**src/rtl/plic_gen2_if.sv**
```systemverilog
// rtl/plic_gen2_if.sv - AXI4-Lite register port bundle used by plic_gen2
interface axi4lite_if #(
   parameter int AWIDTH = 32,
   parameter int DWIDTH = 32
);
   logic [AWIDTH-1:0] awaddr;
   logic              awvalid;
   logic              awready;
   logic [DWIDTH-1:0] wdata;
   logic              wvalid;
   logic              wready;
   logic [1:0]        bresp;
   logic              bvalid;
   logic              bready;
   logic [AWIDTH-1:0] araddr;
   logic              arvalid;
   logic              arready;
   logic [DWIDTH-1:0] rdata;
   logic [1:0]        rresp;
   logic              rvalid;
   logic              rready;

   modport target_port (
      input  awaddr, awvalid, wdata, wvalid, bready, araddr, arvalid, rready,
      output awready, wready, bresp, bvalid, arready, rdata, rresp, rvalid
   );

   modport initiator_port (
      output awaddr, awvalid, wdata, wvalid, bready, araddr, arvalid, rready,
      input  awready, wready, bresp, bvalid, arready, rdata, rresp, rvalid
   );
endinterface

```
**src/rtl/plic_gen2.sv**
```systemverilog
// rtl/plic_gen2.sv - platform-level interrupt controller with level/edge gateways,
// registered per-context arbiters and owner-checked claim/complete over AXI4-Lite
module plic_gen2 #(
   parameter int AWIDTH      = 32,
   parameter int DWIDTH      = 32,
   parameter int NUM_SOURCES = 32,
   parameter int NUM_TARGETS = 2,
   parameter int PRIO_W      = 3
) (
   input  logic                   clk,
   input  logic                   rst_n,
   input  logic [NUM_SOURCES-1:0] source,
   output logic [NUM_TARGETS-1:0] target,
   axi4lite_if.target_port        axi_if
);
   localparam int NW = (NUM_SOURCES + 31) / 32;
   localparam int IW = $clog2(NUM_SOURCES);
   localparam int TW = (NUM_TARGETS > 1) ? $clog2(NUM_TARGETS) : 1;
   localparam logic [NUM_SOURCES-1:0] SRC_MASK = {{(NUM_SOURCES-1){1'b1}}, 1'b0};

   typedef struct packed {
      logic       is_prio;
      logic       is_trig;
      logic       is_en;
      logic       is_thr;
      logic       is_claim;
      logic [9:0] idx;
      logic [4:0] word;
      logic [5:0] ctx;
   } dec_t;

   // Full decode of every address bit so aliases above the map read as unmapped
   function automatic dec_t decode(input logic [AWIDTH-1:0] a);
      dec_t d;
      d      = '0;
      d.idx  = a[11:2];
      d.word = a[6:2];
      d.ctx  = a[12:7];
      if (a[1:0] == 2'b00) begin
         d.is_prio = (a[AWIDTH-1:12] == '0) && (32'(a[11:2]) < NUM_SOURCES);
         d.is_trig = (a[AWIDTH-1:7] == (AWIDTH-7)'(32'h21)) && (32'(a[6:2]) < NW);
         d.is_en   = (a[AWIDTH-1:13] == (AWIDTH-13)'(32'h1)) && (32'(a[12:7]) < NUM_TARGETS)
                     && (32'(a[6:2]) < NW);
         if ((a[AWIDTH-1:18] == (AWIDTH-18)'(32'h8)) && (a[11:3] == '0)
             && (32'(a[17:12]) < NUM_TARGETS)) begin
            d.ctx      = a[17:12];
            d.is_thr   = !a[2];
            d.is_claim = a[2];
         end
      end
      return d;
   endfunction

   logic [PRIO_W-1:0]      prio    [NUM_SOURCES];
   logic [NUM_SOURCES-1:0] en      [NUM_TARGETS];
   logic [PRIO_W-1:0]      thr     [NUM_TARGETS];
   logic [TW-1:0]          owner   [NUM_SOURCES];
   logic [IW-1:0]          best_id [NUM_TARGETS];
   logic [IW-1:0]          best_n  [NUM_TARGETS];
   logic [NUM_SOURCES-1:0] trig, edge_pend, claimed, src_q, pend;
   logic [NUM_SOURCES-1:0] set_v, clr_v, trig_n, edge_n;

   logic              aw_held, w_held, bvalid_q, rvalid_q;
   logic [AWIDTH-1:0] awaddr_q;
   logic [DWIDTH-1:0] wdata_q, rdata_q, rd_n;
   logic              awready, wready, aw_hs, w_hs, ar_hs, commit, rd_pend, claim_fire;
   logic [IW-1:0]     claim_id;
   dec_t              wdec, rdec;

   assign awready = !aw_held && !bvalid_q;
   assign wready  = !w_held && !bvalid_q;
   assign aw_hs   = axi_if.awvalid && awready;
   assign w_hs    = axi_if.wvalid && wready;
   assign ar_hs   = axi_if.arvalid && !rvalid_q;
   assign commit  = aw_held && w_held;
   assign wdec    = decode(awaddr_q);
   assign rdec    = decode(axi_if.araddr);
   assign rd_pend = (axi_if.araddr[1:0] == 2'b00) && (32'(axi_if.araddr[6:2]) < NW)
                    && (axi_if.araddr[AWIDTH-1:7] == (AWIDTH-7)'(32'h20));

   assign axi_if.awready = awready;
   assign axi_if.wready  = wready;
   assign axi_if.bvalid  = bvalid_q;
   assign axi_if.bresp   = 2'b00;
   assign axi_if.arready = !rvalid_q;
   assign axi_if.rvalid  = rvalid_q;
   assign axi_if.rdata   = rdata_q;
   assign axi_if.rresp   = 2'b00;

   // Gateway: level sources mask themselves while claimed; edge sources keep a one-deep latch
   assign pend = ((trig & edge_pend) | (~trig & source & ~claimed)) & SRC_MASK;

   always_comb begin
      for (int t = 0; t < NUM_TARGETS; t++) begin
         logic [PRIO_W-1:0] bp;
         bp        = thr[t];
         best_n[t] = '0;
         for (int i = 1; i < NUM_SOURCES; i++) begin
            if (pend[i] && !claimed[i] && en[t][i] && (prio[i] > bp)) begin
               bp        = prio[i];
               best_n[t] = IW'(i);
            end
         end
      end
   end

   always_comb begin
      rd_n     = '0;
      claim_id = '0;
      for (int w = 0; w < NW; w++) begin
         for (int j = 0; j < 32; j++) begin
            if ((32 * w + j < NUM_SOURCES) && (rdec.word == 5'(w))) begin
               if (rd_pend)      rd_n[j] = pend[32*w+j];
               if (rdec.is_trig) rd_n[j] = trig[32*w+j];
               for (int t = 0; t < NUM_TARGETS; t++)
                  if (rdec.is_en && (rdec.ctx == 6'(t))) rd_n[j] = en[t][32*w+j];
            end
         end
      end
      for (int i = 0; i < NUM_SOURCES; i++)
         if (rdec.is_prio && (rdec.idx == 10'(i))) rd_n[PRIO_W-1:0] = prio[i];
      for (int t = 0; t < NUM_TARGETS; t++) begin
         if (rdec.ctx == 6'(t)) begin
            if (rdec.is_thr)   rd_n[PRIO_W-1:0] = thr[t];
            if (rdec.is_claim) claim_id = best_id[t];
         end
      end
      if (rdec.is_claim) rd_n[IW-1:0] = claim_id;
   end

   assign claim_fire = ar_hs && rdec.is_claim && (claim_id != '0);

   // Complete checks the claimed/owner state from before this cycle's claim
   always_comb begin
      set_v  = '0;
      clr_v  = '0;
      trig_n = trig;
      for (int i = 1; i < NUM_SOURCES; i++) begin
         if (claim_fire && (claim_id == IW'(i))) set_v[i] = 1'b1;
         if (commit && wdec.is_claim && (wdata_q == DWIDTH'(i)) && claimed[i]
             && (owner[i] == wdec.ctx[TW-1:0])) clr_v[i] = 1'b1;
         if (commit && wdec.is_trig && (wdec.word == 5'(i / 32))) trig_n[i] = wdata_q[i % 32];
      end
      edge_n = ((edge_pend & ~set_v) | (source & ~src_q & trig)) & ~(trig ^ trig_n) & SRC_MASK;
   end

   always_ff @(posedge clk or negedge rst_n) begin
      if (!rst_n) begin
         aw_held   <= 1'b0;
         w_held    <= 1'b0;
         bvalid_q  <= 1'b0;
         rvalid_q  <= 1'b0;
         awaddr_q  <= '0;
         wdata_q   <= '0;
         rdata_q   <= '0;
         trig      <= '0;
         edge_pend <= '0;
         claimed   <= '0;
         src_q     <= '0;
         target    <= '0;
         for (int i = 0; i < NUM_SOURCES; i++) begin
            prio[i]  <= '0;
            owner[i] <= '0;
         end
         for (int t = 0; t < NUM_TARGETS; t++) begin
            en[t]      <= '0;
            thr[t]     <= '0;
            best_id[t] <= '0;
         end
      end else begin
         if (aw_hs) begin
            aw_held  <= 1'b1;
            awaddr_q <= axi_if.awaddr;
         end
         if (w_hs) begin
            w_held  <= 1'b1;
            wdata_q <= axi_if.wdata;
         end
         if (commit) begin
            aw_held  <= 1'b0;
            w_held   <= 1'b0;
            bvalid_q <= 1'b1;
         end else if (bvalid_q && axi_if.bready) begin
            bvalid_q <= 1'b0;
         end
         if (ar_hs) begin
            rvalid_q <= 1'b1;
            rdata_q  <= rd_n;
         end else if (rvalid_q && axi_if.rready) begin
            rvalid_q <= 1'b0;
         end
         src_q     <= source;
         trig      <= trig_n;
         edge_pend <= edge_n;
         claimed   <= (claimed & ~clr_v) | set_v;
         for (int i = 1; i < NUM_SOURCES; i++) begin
            if (commit && wdec.is_prio && (wdec.idx == 10'(i))) prio[i] <= wdata_q[PRIO_W-1:0];
            if (set_v[i]) owner[i] <= rdec.ctx[TW-1:0];
            for (int t = 0; t < NUM_TARGETS; t++)
               if (commit && wdec.is_en && (wdec.ctx == 6'(t)) && (wdec.word == 5'(i / 32)))
                  en[t][i] <= wdata_q[i % 32];
         end
         for (int t = 0; t < NUM_TARGETS; t++) begin
            if (commit && wdec.is_thr && (wdec.ctx == 6'(t))) thr[t] <= wdata_q[PRIO_W-1:0];
            best_id[t] <= best_n[t];
            target[t]  <= (best_n[t] != '0);
         end
      end
   end
endmodule

```
**src/flat_wrapper.sv**
```systemverilog
// flat-port wrapper written by rule: the top's interface ports become plain ports
module plic_gen2_flat 
#(
   parameter int AWIDTH      = 32,
   parameter int DWIDTH      = 32,
   parameter int NUM_SOURCES = 32,
   parameter int NUM_TARGETS = 2,
   parameter int PRIO_W      = 3
)
  (clk, rst_n, source, target, axi_if_awaddr, axi_if_awvalid, axi_if_wdata, axi_if_wvalid, axi_if_bready, axi_if_araddr, axi_if_arvalid, axi_if_rready, axi_if_awready, axi_if_wready, axi_if_bresp, axi_if_bvalid, axi_if_arready, axi_if_rdata, axi_if_rresp, axi_if_rvalid);
  axi4lite_if #(.AWIDTH(AWIDTH), .DWIDTH(DWIDTH)) axi_if_i ();
  input  logic clk;
  input  logic rst_n;
  input  logic [NUM_SOURCES-1:0] source;
  output logic [NUM_TARGETS-1:0] target;
  input wire logic [$bits(axi_if_i.awaddr)-1:0] axi_if_awaddr;
  input wire logic [$bits(axi_if_i.awvalid)-1:0] axi_if_awvalid;
  input wire logic [$bits(axi_if_i.wdata)-1:0] axi_if_wdata;
  input wire logic [$bits(axi_if_i.wvalid)-1:0] axi_if_wvalid;
  input wire logic [$bits(axi_if_i.bready)-1:0] axi_if_bready;
  input wire logic [$bits(axi_if_i.araddr)-1:0] axi_if_araddr;
  input wire logic [$bits(axi_if_i.arvalid)-1:0] axi_if_arvalid;
  input wire logic [$bits(axi_if_i.rready)-1:0] axi_if_rready;
  output wire logic [$bits(axi_if_i.awready)-1:0] axi_if_awready;
  output wire logic [$bits(axi_if_i.wready)-1:0] axi_if_wready;
  output wire logic [$bits(axi_if_i.bresp)-1:0] axi_if_bresp;
  output wire logic [$bits(axi_if_i.bvalid)-1:0] axi_if_bvalid;
  output wire logic [$bits(axi_if_i.arready)-1:0] axi_if_arready;
  output wire logic [$bits(axi_if_i.rdata)-1:0] axi_if_rdata;
  output wire logic [$bits(axi_if_i.rresp)-1:0] axi_if_rresp;
  output wire logic [$bits(axi_if_i.rvalid)-1:0] axi_if_rvalid;
  assign axi_if_i.awaddr = axi_if_awaddr;
  assign axi_if_i.awvalid = axi_if_awvalid;
  assign axi_if_i.wdata = axi_if_wdata;
  assign axi_if_i.wvalid = axi_if_wvalid;
  assign axi_if_i.bready = axi_if_bready;
  assign axi_if_i.araddr = axi_if_araddr;
  assign axi_if_i.arvalid = axi_if_arvalid;
  assign axi_if_i.rready = axi_if_rready;
  assign axi_if_awready = axi_if_i.awready;
  assign axi_if_wready = axi_if_i.wready;
  assign axi_if_bresp = axi_if_i.bresp;
  assign axi_if_bvalid = axi_if_i.bvalid;
  assign axi_if_arready = axi_if_i.arready;
  assign axi_if_rdata = axi_if_i.rdata;
  assign axi_if_rresp = axi_if_i.rresp;
  assign axi_if_rvalid = axi_if_i.rvalid;
  plic_gen2 #(.AWIDTH(AWIDTH), .DWIDTH(DWIDTH), .NUM_SOURCES(NUM_SOURCES), .NUM_TARGETS(NUM_TARGETS), .PRIO_W(PRIO_W)) u_core (.clk(clk), .rst_n(rst_n), .source(source), .target(target), .axi_if(axi_if_i));
endmodule
```
**config.mk**
```make
export PLATFORM = ihp-sg13g2
export DESIGN_NAME = plic_gen2_flat
export DESIGN_NICKNAME = d
export VERILOG_FILES = /design/src/rtl/plic_gen2_if.sv /design/src/rtl/plic_gen2.sv /design/src/flat_wrapper.sv
export SDC_FILE = /design/constraint.sdc
export NUM_CORES = 1
export LEC_CHECK = 0
export BUFFER_PORTS_ARGS = -buffer_cell sg13g2_buf_2
export CORE_UTILIZATION = 46
export DETAILED_ROUTE_END_ITERATION = 10
export PLACE_DENSITY = 0.67
export RECOVER_POWER = 25
export SYNTH_ARGS = -nofsm -noshare
export SYNTH_HDL_FRONTEND = slang
export SYNTH_SLANG_ARGS = --single-unit
```
**constraint.sdc**
```tcl
create_clock -name clk -period 5.2 [get_ports clk]
set_input_delay 0.26 -clock clk [delete_from_list [all_inputs] [get_ports clk]]
set_output_delay 0.26 -clock clk [all_outputs]
set_load 0.005 [all_outputs]
```
**ihp-sg13g2_excerpts/config.mk**
```make
# Excerpt of ihp-sg13g2/config.mk
# A value set with ?= is a default, which the design's own settings replace.
export DONT_USE_CELLS += \
sg13g2_lgcp_1 \
sg13g2_sighold \
sg13g2_slgcp_1 \
sg13g2_dfrbp_2
export IO_PLACER_V ?= Metal2
export IO_PLACER_H ?= Metal3
export CORE_MARGIN ?= 17.5
export PLACE_DENSITY ?= 0.65
export MIN_ROUTING_LAYER    ?= Metal2
export MAX_ROUTING_LAYER    ?= Metal5
```
**ihp-sg13g2_excerpts/tech.lef**
```lef
# Excerpt of ihp-sg13g2/lef/sg13g2_tech.lef
LAYER Metal2
  TYPE ROUTING ;
  DIRECTION VERTICAL ;
  PITCH 0.48 ;
  WIDTH 0.20 ;
END Metal2
LAYER Metal3
  TYPE ROUTING ;
  DIRECTION HORIZONTAL ;
  PITCH 0.42 ;
  WIDTH 0.20 ;
END Metal3
LAYER Metal4
  TYPE ROUTING ;
  DIRECTION VERTICAL ;
  PITCH 0.48 ;
  WIDTH 0.20 ;
END Metal4
LAYER Metal5
  TYPE ROUTING ;
  DIRECTION HORIZONTAL ;
  PITCH 0.42 ;
  WIDTH 0.20 ;
END Metal5
# Excerpt of ihp-sg13g2/lef/sg13g2_stdcell.lef
SITE CoreSite
  CLASS CORE ;
  SIZE 0.48 BY 3.78 ;
END CoreSite
```
**ihp-sg13g2_excerpts/setRC.tcl**
```tcl
# Excerpt of ihp-sg13g2/setRC.tcl
# Resistance in kohm and capacitance in pF, per um of wire. Final timing uses extracted values instead.
set_layer_rc -layer Metal2 -resistance 2.53519E-03 -capacitance 1.69121E-04
set_layer_rc -layer Metal3 -resistance 1.54329E-03 -capacitance 1.82832E-04
set_layer_rc -layer Metal4 -resistance 6.31424E-04 -capacitance 1.66454E-04
set_layer_rc -layer Metal5 -resistance 6.84051E-04 -capacitance 8.57431E-05
set_wire_rc -signal -resistance 2.07259E-03 -capacitance 1.73072E-04
set_wire_rc -clock -resistance 2.48603E-03 -capacitance 1.44812E-04
```
**ihp-sg13g2_excerpts/cells.lib**
```liberty
/* An excerpt, not the whole library; the values are those that the flow read. It holds, for a
   selection of cell families, the type with the most total area after synthesis of the first run.
   Some cells of the worst setup path after synthesis of the first run are included. Some of that
   path's arcs have their delay table, with only the index points near the path's slews and loads.
   Of an arc's conditions, only those that set its delay on the path are kept. Everything else is
   left out. */
/* ihp-sg13g2/lib/sg13g2_stdcell_typ_1p20V_25C.lib */
library (sg13g2_stdcell_typ_1p20V_25C) {
  delay_model : table_lookup;
  capacitive_load_unit (1,pf);
  leakage_power_unit : "1pW";
  time_unit : "1ns";
  voltage_unit : "1V";
  nom_temperature : 25;
  nom_voltage : 1.2;
  operating_conditions (sg13g2_stdcell_typ_1p20V_25C) {
    process : 1;
    temperature : 25;
    voltage : 1.2;
  }
  lu_table_template (TIMING_DELAY_7x7ds1) {
    variable_1 : input_net_transition;
    variable_2 : total_output_net_capacitance;
  }
  cell (sg13g2_a21o_1) {
    area : 12.7008;
    pin (X) {
      direction : "output";
      function : "((A1*A2)+B1)";
      timing () {
        related_pin : "A2";
        timing_sense : positive_unate;
        timing_type : combinational;
        when : "!B1";
        cell_fall (TIMING_DELAY_7x7ds1) {
          index_1 ("0.0186, 0.0966");
          index_2 ("0.001, 0.0234, 0.039");
          values ( \
            "0.100553, 0.165033, 0.201213", \
            "0.131804, 0.196942, 0.23306" \
          );
        }
      }
    }
    pin (A1) {
      direction : "input";
      capacitance : 0.00271758;
    }
    pin (A2) {
      direction : "input";
      capacitance : 0.00280734;
    }
    pin (B1) {
      direction : "input";
      capacitance : 0.00263163;
    }
  }
  cell (sg13g2_buf_4) {
    area : 14.5152;
    pin (X) {
      direction : "output";
      function : "A";
      timing () {
        related_pin : "A";
        timing_sense : positive_unate;
        timing_type : combinational;
        cell_rise (TIMING_DELAY_7x7ds1) {
          index_1 ("0.0966, 0.174");
          index_2 ("0.001, 0.0936, 0.156");
          values ( \
            "0.112562, 0.189354, 0.233147", \
            "0.142069, 0.221334, 0.264958" \
          );
        }
      }
    }
    pin (A) {
      direction : "input";
      capacitance : 0.00370215;
    }
  }
  cell (sg13g2_dfrbpq_1) {
    area : 48.9888;
    cell_leakage_power : 510.516;
    pin (Q) {
      direction : "output";
      function : "IQ";
    }
    pin (CLK) {
      direction : "input";
      capacitance : 0.00276968;
    }
    pin (D) {
      direction : "input";
      capacitance : 0.00141962;
    }
    pin (RESET_B) {
      direction : "input";
      capacitance : 0.00508666;
    }
    ff (IQ,IQN) {
      clear : "RESET_B'";
      clocked_on : "CLK";
      next_state : "D";
    }
  }
  cell (sg13g2_mux2_1) {
    area : 18.144;
    cell_leakage_power : 246.339;
    pin (X) {
      direction : "output";
      function : "(!S*A0)+(S*A1)";
      timing () {
        related_pin : "S";
        timing_sense : negative_unate;
        timing_type : combinational;
        when : "(A0 * !A1)";
        cell_fall (TIMING_DELAY_7x7ds1) {
          index_1 ("0.0186, 0.0966, 0.174, 0.3294");
          index_2 ("0.001, 0.0234, 0.039");
          values ( \
            "0.138607, 0.204684, 0.240811", \
            "0.171992, 0.237997, 0.274246", \
            "0.193266, 0.259153, 0.295551", \
            "0.223782, 0.289763, 0.326061" \
          );
        }
      }
    }
    pin (A0) {
      direction : "input";
      capacitance : 0.00278055;
    }
    pin (A1) {
      direction : "input";
      capacitance : 0.00288461;
    }
    pin (S) {
      direction : "input";
      capacitance : 0.00505031;
    }
  }
  cell (sg13g2_nor4_2) {
    area : 21.7728;
    pin (Y) {
      direction : "output";
      function : "!(A+B+C+D)";
      timing () {
        related_pin : "C";
        timing_sense : negative_unate;
        timing_type : combinational;
        cell_rise (TIMING_DELAY_7x7ds1) {
          index_1 ("0.0186, 0.0966");
          index_2 ("0.001, 0.0468, 0.078");
          values ( \
            "0.0914896, 0.366506, 0.550948", \
            "0.115165, 0.392629, 0.577629" \
          );
        }
      }
    }
    pin (A) {
      direction : "input";
      capacitance : 0.00575888;
    }
    pin (B) {
      direction : "input";
      capacitance : 0.00571716;
    }
    pin (C) {
      direction : "input";
      capacitance : 0.00567206;
    }
    pin (D) {
      direction : "input";
      capacitance : 0.00553397;
    }
  }
  cell (sg13g2_o21ai_1) {
    area : 9.072;
    cell_leakage_power : 126.64;
    pin (Y) {
      direction : "output";
      function : "!((A1+A2)*B1)";
    }
    pin (A1) {
      direction : "input";
      capacitance : 0.00337155;
    }
    pin (A2) {
      direction : "input";
      capacitance : 0.0033406;
    }
    pin (B1) {
      direction : "input";
      capacitance : 0.00320963;
    }
  }
}
```
### After elaboration in Yosys (flattened, before gate mapping)

Cells that the tools add are included.

| word-level totals | value |
|---|---|
| register bits | 430 |
| bits of input ports | 135 |
| output and inout bits | 43 |
| logic and storage cells | 1194 |

| operators by class | value |
|---|---|
| order comparisons | 70 |
| eq/ne operators | 164 |
| multiplexer cells | 427 |
| bitwise operators | 18 |
| reduce and logical (&&, ||, !) cells | 435 |

Operators by type and width:

| kind | number |
|---|---|
| 32-bit by 5-bit == test with 1-bit output, second input constant | 16 |
| 1-bit logical AND | 380 |
| 10-bit by 5-bit == test with 1-bit output, second input constant | 32 |
| 3-bit 2-to-1 mux | 100 |
| 5-bit 2-to-1 mux | 53 |
| 1-bit 2-to-1 mux | 258 |
| 32-bit bitwise AND | 8 |
| 32-bit by 4-bit == test with 1-bit output, second input constant | 8 |
| 32-bit NOT | 6 |
| 3-bit greater-than comparator | 62 |
| 10-bit by 4-bit == test with 1-bit output, second input constant | 16 |
| 32-bit by 3-bit == test with 1-bit output, second input constant | 4 |
| 32-bit bitwise OR | 3 |
| 10-bit by 3-bit == test with 1-bit output, second input constant | 8 |
| 5-bit == test, second input constant | 16 |
| 25-bit by 6-bit == test with 1-bit output, second input constant | 3 |
| 32-bit by 2-bit == test with 1-bit output, second input constant | 2 |
| 10-bit by 2-bit == test with 1-bit output, second input constant | 4 |
| 5-bit by 4-bit == test with 1-bit output, second input constant | 8 |
| 20-bit logical NOT | 2 |
| 19-bit by 1-bit == test with 1-bit output, second input constant | 2 |
| 1-bit logical NOT | 37 |
| 32-bit by 1-bit == test with 1-bit output, second input constant | 1 |
| 4-bit 2-to-1 mux | 8 |
| other kinds (20) | 77 |

### Logic depth before layout (Yosys ltp)

Gate-level depths: netlist of the first run.

| logic depth | value |
|---|---|
| word-level depth | 99 |
| gate-level depth with buffers | 44 |
| depth with buffers taken out | 29 |

### Worst setup path after synthesis of the first run

Ideal clock, no wire load.

| timing | value |
|---|---|
| path kind | register -> register |
| from | register u_core.trig[1] |
| to | register u_core.target[0] |
| setup time | 0.134 ns |
| data arrival time | 4.654 ns |
| data required time | 5.066 ns |
| slack | 0.412 ns |
| stages on the path, launching flop included | 38 |
| path buffers | 9 |
| period minus slack after synthesis | 4.788 ns |
| path through | dfrbpq_1 -> buf_16 -> mux2_1 -> buf_8 -> buf_16 -> and3_2 -> buf_8 -> nor4_2 -> o21ai_1 -> buf_4 -> a221oi_1 -> buf_4 -> o21ai_1 -> and2_1 -> buf_4 -> a221oi_1 -> a221oi_1 -> nor3_2 -> (+2 left out) -> nand4_1 -> a221oi_1 -> a21oi_1 -> o21ai_1 -> buf_4 -> a221oi_1 -> nor4_2 -> mux2_1 -> and2_1 -> a221oi_1 -> o21ai_1 -> a21oi_1 -> nor3_2 -> a221oi_1 -> o21ai_1 -> a21o_1 -> nor4_2 -> nand4_1 |

| on the way | value |
|---|---|
| cells in the longest elaborated chain, start to end | 99 |
| elaborated cells on any way between the ends | 130 |
| classes of those cells | order compare: 30; mux: 61; bitwise: 5; reduce/logical: 34 |

RTL lines:

| what | line | text |
|---|---|---|
| start, declared | plic_gen2.sv:60 | `logic [NUM_SOURCES-1:0] trig, edge_pend, claimed, src_q, pend;` |
| start signal, assigned | plic_gen2.sv:193 | `trig <= trig_n;` |
| 32-bit NOT | plic_gen2.sv:91 | `assign pend = ((trig & edge_pend) \| (~trig & source & ~claimed)) & SRC_MASK;` |
| 32-bit bitwise AND (2 in series) | plic_gen2.sv:91 |  |
| 32-bit bitwise OR * | plic_gen2.sv:91 |  |
| 1-bit logical AND * (3 in series) | plic_gen2.sv:99 | `if (pend[i] && !claimed[i] && en[t][i] && (prio[i] > bp)) begin` |
| 3-bit 2-to-1 mux | plic_gen2.sv:99 |  |
| 3-bit greater-than comparator | plic_gen2.sv:99 |  |
| 1-bit logical AND | plic_gen2.sv:99 |  |
| 3-bit 2-to-1 mux | plic_gen2.sv:99 |  |
| (+80 left out) | n/a |  |
| 3-bit 2-to-1 mux | plic_gen2.sv:99 |  |
| 3-bit greater-than comparator | plic_gen2.sv:99 |  |
| 1-bit logical AND | plic_gen2.sv:99 |  |
| 3-bit 2-to-1 mux | plic_gen2.sv:99 |  |
| 3-bit greater-than comparator | plic_gen2.sv:99 |  |
| 1-bit logical AND | plic_gen2.sv:99 |  |
| 5-bit 2-to-1 mux * | plic_gen2.sv:99 |  |
| 5-bit nonzero test * | plic_gen2.sv:206 | `target[t] <= (best_n[t] != '0);` |
| end signal, assigned by index | plic_gen2.sv:206 |  |
| end, declared | plic_gen2.sv:13 | `output logic [NUM_TARGETS-1:0] target,` |

Mark *: on every way between the ends. The rest lies on a longest branch, timed or not.
A chain may end at the register's enable or synchronous reset.

### Use of the excerpt's cells after synthesis of the first run

Instances and area:

| cell | number | total area (sq um) |
|---|---|---|
| dfrbpq_1 | 428 | 20967.2 |
| mux2_1 | 281 | 5098.5 |
| o21ai_1 | 377 | 3420.1 |
| a21o_1 | 88 | 1117.7 |
| buf_4 | 29 | 420.9 |
| nor4_2 | 9 | 196.0 |
| other types (34) | 2916 | 25928.6 |
| total | 4128 | 57149.0 |

### Slew, load and delay along the worst setup path after synthesis of the first run

Ideal clock, no wire load.

| start of the path | value |
|---|---|
| path kind | register -> register |
| clock arrival at the launching flip-flop | 0.0000 ns |

Arcs:

| cell | arc | edges | input slew (ns) | fanout | output load (pF) | arc delay (ns) | arrival at the output (ns) |
|---|---|---|---|---|---|---|---|
| dfrbpq_1 | CLK to Q | rise to rise | 0.0000 | 1 | 0.0173 | 0.1948 | 0.1948 |
| buf_16 | A to X | rise to rise | 0.0798 | 6 | 0.0226 | 0.0899 | 0.2847 |
| mux2_1 | S to X | rise to fall | 0.0225 | 1 | 0.0084 | 0.1622 | 0.4469 |
| buf_8 | A to X | fall to fall | 0.0508 | 6 | 0.0308 | 0.0889 | 0.5358 |
| buf_16 | A to X | fall to fall | 0.0281 | 10 | 0.0278 | 0.0724 | 0.6082 |
| and3_2 | C to X | fall to fall | 0.0215 | 1 | 0.0084 | 0.0944 | 0.7026 |
| buf_8 | A to X | fall to fall | 0.0305 | 5 | 0.0175 | 0.0745 | 0.7771 |
| nor4_2 | C to Y | fall to rise | 0.0226 | 5 | 0.0155 | 0.1798 | 0.9570 |
| o21ai_1 | A2 to Y | rise to fall | 0.1909 | 1 | 0.0036 | 0.0912 | 1.0482 |
| buf_4 | A to X | fall to fall | 0.0531 | 4 | 0.0115 | 0.0863 | 1.1345 |
| a221oi_1 | B1 to Y | fall to rise | 0.0252 | 1 | 0.0039 | 0.1234 | 1.2578 |
| buf_4 | A to X | rise to rise | 0.1193 | 7 | 0.0212 | 0.1382 | 1.3960 |
| (+14 left out) | n/a | n/a | n/a | n/a | n/a | n/a | n/a |
| nor4_2 | A to Y | fall to rise | 0.0870 | 5 | 0.0198 | 0.2466 | 3.2353 |
| mux2_1 | S to X | rise to fall | 0.2285 | 3 | 0.0088 | 0.2270 | 3.4623 |
| and2_1 | A to X | fall to fall | 0.0518 | 1 | 0.0029 | 0.0756 | 3.5379 |
| a221oi_1 | B1 to Y | fall to rise | 0.0220 | 3 | 0.0099 | 0.1768 | 3.7147 |
| o21ai_1 | A1 to Y | rise to fall | 0.1938 | 2 | 0.0056 | 0.1173 | 3.8320 |
| a21oi_1 | B1 to Y | fall to rise | 0.0722 | 3 | 0.0116 | 0.1288 | 3.9608 |
| nor3_2 | A to Y | rise to fall | 0.1273 | 4 | 0.0114 | 0.0816 | 4.0424 |
| a221oi_1 | B1 to Y | fall to rise | 0.0534 | 1 | 0.0035 | 0.1296 | 4.1720 |
| o21ai_1 | A1 to Y | rise to fall | 0.1135 | 3 | 0.0088 | 0.1137 | 4.2857 |
| a21o_1 | A2 to X | fall to fall | 0.0788 | 2 | 0.0085 | 0.1464 | 4.4321 |
| nor4_2 | C to Y | fall to rise | 0.0438 | 1 | 0.0031 | 0.1119 | 4.5440 |
| nand4_1 | D to Y | rise to fall | 0.0911 | 1 | 0.0014 | 0.1104 | 4.6544 |

| at the end point | value |
|---|---|
| data arrival time | 4.6544 ns |
| data required time | 5.0662 ns |
| slack | 0.4118 ns |

==> impl_metrics.env, run 1 <==
export IMPL_status="complete, but fails checks"
export IMPL_violations="negative setup slack"
export IMPL_clock_skew_ns=0.01481
export IMPL_rsz0062_at_grt="true"
export IMPL_numClockSinks=428
export IMPL_coreArea_mm2=0.1224
export IMPL_cp_max_fo=5
export IMPL_p_clk_share_pct=32.0
export IMPL_io_buffers=172
export IMPL_areaGrowthSynthToFinish_pct=12.64
export IMPL_cts_root_buf="buf_16"
export IMPL_relSlewSlack_pct=60.61
export IMPL_hpwl_um=125500
export IMPL_antenna_found_initial=0
export IMPL_syn_inst=4128
export IMPL_finalCritPeriodShare_pct=101.0
export IMPL_min_period_ns=5.250
export IMPL_layout_common_cells="859 x buf_1, 428 x dfrbpq_1, 424 x nand2_1"
export IMPL_path_buf_inv=9
export IMPL_p_int_mw=6.991
export IMPL_cp_end_kind="flop"
export IMPL_stdcell_count=4704
export IMPL_overflow=0
export IMPL_synth_area_mm2=0.05715
export IMPL_design_area_mm2=0.06438
export IMPL_crit_family="compound AO/OA/AOI/OAI gates"
export IMPL_grt_pass1_wl_um=221600
export IMPL_first_pass_iters=5
export IMPL_p_sw_mw=1.741
export IMPL_cp_data_arrival_time_ns=5.42
export IMPL_io_pins=178
export IMPL_worstSetupPathType="flop to flop"
export IMPL_ctsLongestPathBuffers=3
export IMPL_clk_insertion_delay_late_ns=0.29
export IMPL_drt_metal2_wl_um=71000
export IMPL_drtAntennaViolNets=0
export IMPL_p_leak_nw=3938
export IMPL_ys_warnings_count=1
export IMPL_htreeDepth=3
export IMPL_ys_seq_elements=428
export IMPL_max_vdd_ir_drop_v=0.002643
export IMPL_drv_fanout=0
export IMPL_fmax_ghz=0.1905
export IMPL_finalWirelength_um=152500
export IMPL_die_area_mm2=0.1501
export IMPL_slew_viol_final=0
export IMPL_hold_viol=0
export IMPL_cts_tree="done"
export IMPL_min_delay_path_class="input port to flop"
export IMPL_cp_slowest_cell="or3_1"
export IMPL_grtUsageTotal_pct=12.65
export IMPL_maxCapViolCount=0
export IMPL_place_gp_congestion=0.5774
export IMPL_die_h_um=387.5
export IMPL_worst_pin_slew_ns=0.9878
export IMPL_grt_pass1_vias=30292
export IMPL_drt_initial_drc_count=2218
export IMPL_die_w_um=387.5
export IMPL_p_seq_share_pct=58.1
export IMPL_tap_cell_count=0
export IMPL_power_density_mw_per_mm2=135.7
export IMPL_synth_area_per_cell_um2=13.85
export IMPL_placed_area_mm2=0.06012
export IMPL_initial_utilization_pct=46.71
export IMPL_wl_per_cell_um=32.42
export IMPL_remaining_drc_errors=0
export IMPL_dr_wl_metal4_um=10110
export IMPL_critPathLaunchType="flop"
export IMPL_vias=31971
export IMPL_p_comb_share_pct=9.9
export IMPL_numCtsBuffers=63
export IMPL_metal3_wirelength_um=70520
export IMPL_setup_ws_ns=-0.04950
export IMPL_sw_frac_of_total_pct=19.93
export IMPL_drive_gt1_share_pct=7.504
export IMPL_whs_ns=0.09560
export IMPL_placedCellCount=4528
export IMPL_seq_area_frac_synth_pct=36.69
export IMPL_ys_types=40
export IMPL_clk_pin_slew_ns=0.02
export IMPL_grt_max_degree=9
export IMPL_diodes=0
export IMPL_num_rows=92
export IMPL_viasPerCell=6.797
export IMPL_cp_required_ns=5.37
export IMPL_final_common_cell="buf_1"
export IMPL_max_stage_delay_ns=0.23
export IMPL_synth_top_flop_cell="dfrbpq_1"
export IMPL_finalSetupViolCount=4
export IMPL_fin_nets=4838
[layout make-up]
cell class / count / area, µm²
Sequential cell: 428 / 20970
Fill cell: 7118 / 57980
Clock buffer: 65 / 2948
Multi-Input combinational cell: 2927 / 30790
Clock inverter: 1 / 10.89
Timing Repair Buffer: 1068 / 8481
Tie cell: 4 / 29.03
Inverter: 211 / 1149
[cell families (layout without fill, tap and decap cells)]
kind of cell           after synthesis  in the layout  synth area share [%]
AND/OR/NAND/NOR                   1604           1604                 25.15
AO/OA/AOI/OAI                      979            979                 17.62
buffers and inverters              772           1345                 9.998
flip-flops                         428            428                 36.69
multiplexers                       282            282                 8.956
XOR/XNOR                            62             62                 1.575
other                                1              4               0.01270
[cell usage after synthesis, drive strengths merged, types with 62 or more instances]
| master | count | area, µm² |
|---|---|---|
| buf | 561 | 4565 |
| nand2 | 431 | 3135 |
| dfrbpq | 428 | 20970 |
| o21ai | 377 | 3420 |
| mux2 | 282 | 5118 |
| a21oi | 276 | 2526 |
| nor2 | 251 | 1836 |
| inv | 211 | 1149 |
| and2 | 167 | 1515 |
| nand3 | 156 | 1415 |
| a22oi | 123 | 1334 |
| a221oi | 115 | 1669 |
| a21o | 88 | 1118 |
| nand2b | 87 | 794.7 |
| nor3 | 87 | 811.0 |
| nor2b | 75 | 684.0 |
| or2 | 64 | 580.6 |
| nand4 | 62 | 675.0 |
[layer usage]
layer,vias up,track usage [%],part of all wire (%)
Metal3,1332,21.53,46
Metal2,14934,28.96,47
Metal1,15646,-,-
Metal5,-,0.1369,0.58
Metal4,59,0.5898,6.6
[per-stage QoR]
step                setup slack [ns]  setup TNS (ns)  utilization [%]  total power, mW
floorplan                     0.4117               0                -            5.571
global placement             -0.1515          -1.234            49.13            5.940
detailed placement           -0.2705          -2.632            49.13            5.956
CTS                        0.0001918               0            51.86            8.715
global route                 -0.3820          -3.789            52.61            8.932
finish                      -0.04950         -0.1718            52.61            8.736
[timing repair]
action | 4_1_cts | 5_1_grt
hold buffers | 8 | 0
resized for setup | 9 | 80
setup buffers | 24 | 79
pin swaps | 32 | 126
endpoints found under the hold margin | 8 | 0
endpoints found under the setup margin | 12 | 12
[power by group through the flow]
stage / Clock (mW) / Sequential [mW] / Combinational (mW)
floorplan: 0 / 4.88 / 0.689
CTS: 2.78 / 5.08 / 0.854
detailed placement: 0 / 5.11 / 0.845
global route: 2.89 / 5.11 / 0.930
finish: 2.80 / 5.08 / 0.861
global placement: 0 / 5.11 / 0.833
[state kept, by name (all words and copies together), names as in the netlist]
register / count
u_core.best_id: 10
u_core.owner: 31
u_core.thr: 6
u_core.src_q: 31
u_core.axi_if.rdata: 32
u_core.axi_if.bvalid: 1
u_core.target: 2
u_core.axi_if.rvalid: 1
u_core.prio: 93
u_core.edge_pend: 31
u_core.claimed: 31
u_core.wdata_q: 32
u_core.trig: 31
u_core.awaddr_q: 32
u_core.aw_held: 1
u_core.en: 62
u_core.w_held: 1
[path summary, 6_finish.rpt]
check	startpoint	end	slack [ns]	cells past startpoint
setup / recovery	u_core.trig[1]$_DFF_PN0_	u_core.best_id[1]$_DFF_PN0_	-0.05	38
hold / removal	source[10]	u_core.src_q[10]$_DFF_PN0_	0.1	1
setup reg to reg	u_core.trig[1]$_DFF_PN0_	u_core.best_id[1]$_DFF_PN0_	-0.05	38
hold reg to reg	u_core.axi_if.rdata[5]$_DFFE_PN0P_	u_core.axi_if.rdata[5]$_DFFE_PN0P_	0.28	2
max in group asynchronous	rst_n	u_core.prio[75]$_DFFE_PN0P_	3.52	6
min in group asynchronous	rst_n	u_core.src_q[28]$_DFF_PN0_	0.47	2
[worst register-to-register path, delay by kind of cell, from the launching register on]
family	cells	stage delay, ns
AOI/OAI and AO/OA	17	2.08
and+or+nand+nor	10	1.50
buffers and inverters	9	1.00
muxes	2	0.39
DFF	1	0.18
(Power assumes the default switching activity.)
==> run 2, diff against run 1 <==
PLACE_DENSITY = not set   (was 0.67)
PLACE_DENSITY_LB_ADDON = 0.25   (was not set)
==> impl_metrics.env, run 2 (synthesis results as in run 1) <==
export IMPL_status="complete, but fails checks"
export IMPL_violations="negative setup slack"
export IMPL_cp_data_arrival_time_ns=5.48
export IMPL_vias=31617
export IMPL_cts_root_buf="buf_16"
export IMPL_numClockSinks=428
export IMPL_cp_required_ns=5.37
export IMPL_fin_nets=4835
export IMPL_io_buffers=172
export IMPL_hold_start="source[3]"
export IMPL_die_w_um=387.5
export IMPL_cp_slowest_cell="or4_1"
export IMPL_first_pass_iters=5
export IMPL_use_metal4_pct=0.5982
export IMPL_gr_max_usage_layer="Metal2"
export IMPL_place_gp_congestion=0.5787
export IMPL_overflow=0
export IMPL_coreArea_mm2=0.1224
export IMPL_hpwl_um=128700
export IMPL_final_common_cell="buf_1"
export IMPL_htreeDepth=3
export IMPL_maxCapViolCount=0
export IMPL_p_leak_nw=3955
export IMPL_cts_tree="done"
export IMPL_critPathLaunchType="flop"
export IMPL_slew_viol_final=0
export IMPL_worst_pin_slew_ns=0.8011
export IMPL_largest_reg_flops=93
export IMPL_diodes=0
export IMPL_design_area_mm2=0.06400
export IMPL_drive_gt1_share_pct=6.658
export IMPL_totalPowerFinal_mw=8.742
export IMPL_areaGrowthSynthToFinish_pct=11.98
export IMPL_num_rows=92
export IMPL_antenna_found_initial=0
export IMPL_finalCritPeriodShare_pct=102.2
export IMPL_top_regs="u_core.prio x93, u_core.en x62"
export IMPL_metal2_usage_pct=29.35
export IMPL_die_h_um=387.5
export IMPL_drtAntennaViolNets=0
export IMPL_relSlewSlack_pct=68.05
export IMPL_drt_initial_drc_count=2206
export IMPL_ctsLongestPathBuffers=3
export IMPL_setup_ws_ns=-0.1123
export IMPL_regMostFlops="u_core.prio"
export IMPL_finalWirelength_um=154500
export IMPL_worstSetupPathType="flop to flop"
export IMPL_io_pins=178
export IMPL_placed_area_mm2=0.06041
export IMPL_layout_common_cells="880 x buf_1, 428 x dfrbpq_1, 426 x nand2_1"
export IMPL_numCtsBuffers=63
export IMPL_grt_pass1_vias=30523
export IMPL_max_vdd_ir_drop_v=0.004506
export IMPL_tap_cell_count=0
export IMPL_rsz0062_at_grt="true"
export IMPL_hold_viol=0
export IMPL_cp_end_kind="flop"
export IMPL_worstReg2RegStart="u_core.trig[1]$_DFF_PN0_"
export IMPL_min_delay_path_class="input port to flop"
export IMPL_fmax_ghz=0.1882
export IMPL_initial_utilization_pct=46.71
export IMPL_finalSetupViolCount=10
export IMPL_grt_max_degree=9
export IMPL_final_fill_count=7150
export IMPL_power_density_mw_per_mm2=136.6
export IMPL_drv_fanout=0
export IMPL_metal3_usage_pct=21.95
export IMPL_max_stage_delay_ns=0.26
export IMPL_remaining_drc_errors=0
export IMPL_viasPerCell=6.726
export IMPL_crit_start="u_core.trig[1]$_DFF_PN0_"
export IMPL_grt_pass1_wl_um=225000
export IMPL_min_period_ns=5.312
export IMPL_clk_insertion_delay_late_ns=0.30
export IMPL_clk_pin_slew_ns=0.02
export IMPL_grtUsageTotal_pct=12.92
export IMPL_clock_skew_ns=0.02367
export IMPL_die_area_mm2=0.1501
export IMPL_wl_per_cell_um=32.87
export IMPL_cp_max_fo=5
[run 2: routing by layer]
| metal | share of wire, % | routed length, µm |
|---|---|---|
| Metal3 | 47 | 72290 |
| Metal5 | 0.88 | 1358 |
| Metal4 | 5.7 | 8758 |
| Metal2 | 47 | 72110 |
[run 2: what timing repair did]
| item | CTS | global route |
|---|---|---|
| resized for setup | 5 | 50 |
| setup endpoints to repair | 12 | 12 |
| hold buffers | 0 | 0 |
| setup buffers | 17 | 46 |
| pin swaps | 34 | 94 |
| endpoints found under the hold margin | 0 | 0 |
[run 2: layout make-up]
| class | instances | area [µm²] | area share [%] |
|---|---|---|---|
| clock buffer | 65 | 2948 | 4.607 |
| timing repair buffer | 1065 | 8254 | 12.90 |
| inverter | 211 | 1149 | 1.794 |
| sequential | 428 | 20970 | 32.76 |
| tie | 4 | 29.03 | 0.04536 |
| clock inverter | 1 | 10.89 | 0.01701 |
| multi-input combinational | 2927 | 30650 | 47.88 |
[run 2: worst max-delay path: cells and delay by family, from the launching register on]
family                 cells  cell delay, ns
AO/OA/AOI/OAI             17            2.36
buffers and inverters     12            1.33
AND/OR/NAND/NOR            9            0.99
multiplexers               2            0.30
flip-flops                 1            0.18
[run 2: power by group]
part	switching, mW	internal, mW
clock network	0.984	1.82
registers	0.277	4.80
logic	0.490	0.369
total	1.75	6.99
[run 2: metrics by stage]
| stage | TNS [ns] | setup WS, ns | hold slack [ns] | util (%) | std cells |
|---|---|---|---|---|---|
| 2_1_floorplan | 0 | 0.4117 | 0.2702 | - | 4131 |
| 3_3_place_gp | -1.270 | -0.1530 | 0.2719 | 49.38 | 4573 |
| 3_5_place_dp | -2.271 | -0.2272 | 0.2763 | 49.38 | 4573 |
| 4_1_cts | 0 | 0.01267 | 0.01504 | 51.91 | 4656 |
| 5_1_grt | -5.120 | -0.4754 | 0.02090 | 52.31 | 4701 |
| 6_report | -0.6521 | -0.1123 | 0.09308 | 52.31 | 4701 |
[run 2: path summary, 6_finish.rpt]
kind                                                             to  slack, ns  cells after the start
worst max-delay path                    u_core.best_id[0]$_DFF_PN0_      -0.11                     40
worst min-delay path                      u_core.src_q[3]$_DFF_PN0_       0.09                      1
worst max register to register          u_core.best_id[0]$_DFF_PN0_      -0.11                     40
worst min register to register   u_core.axi_if.rdata[5]$_DFFE_PN0P_       0.28                      2
max in group asynchronous                u_core.src_q[11]$_DFF_PN0_       3.43                      7
min in group asynchronous       u_core.axi_if.rdata[27]$_DFFE_PN0P_       0.27                      1
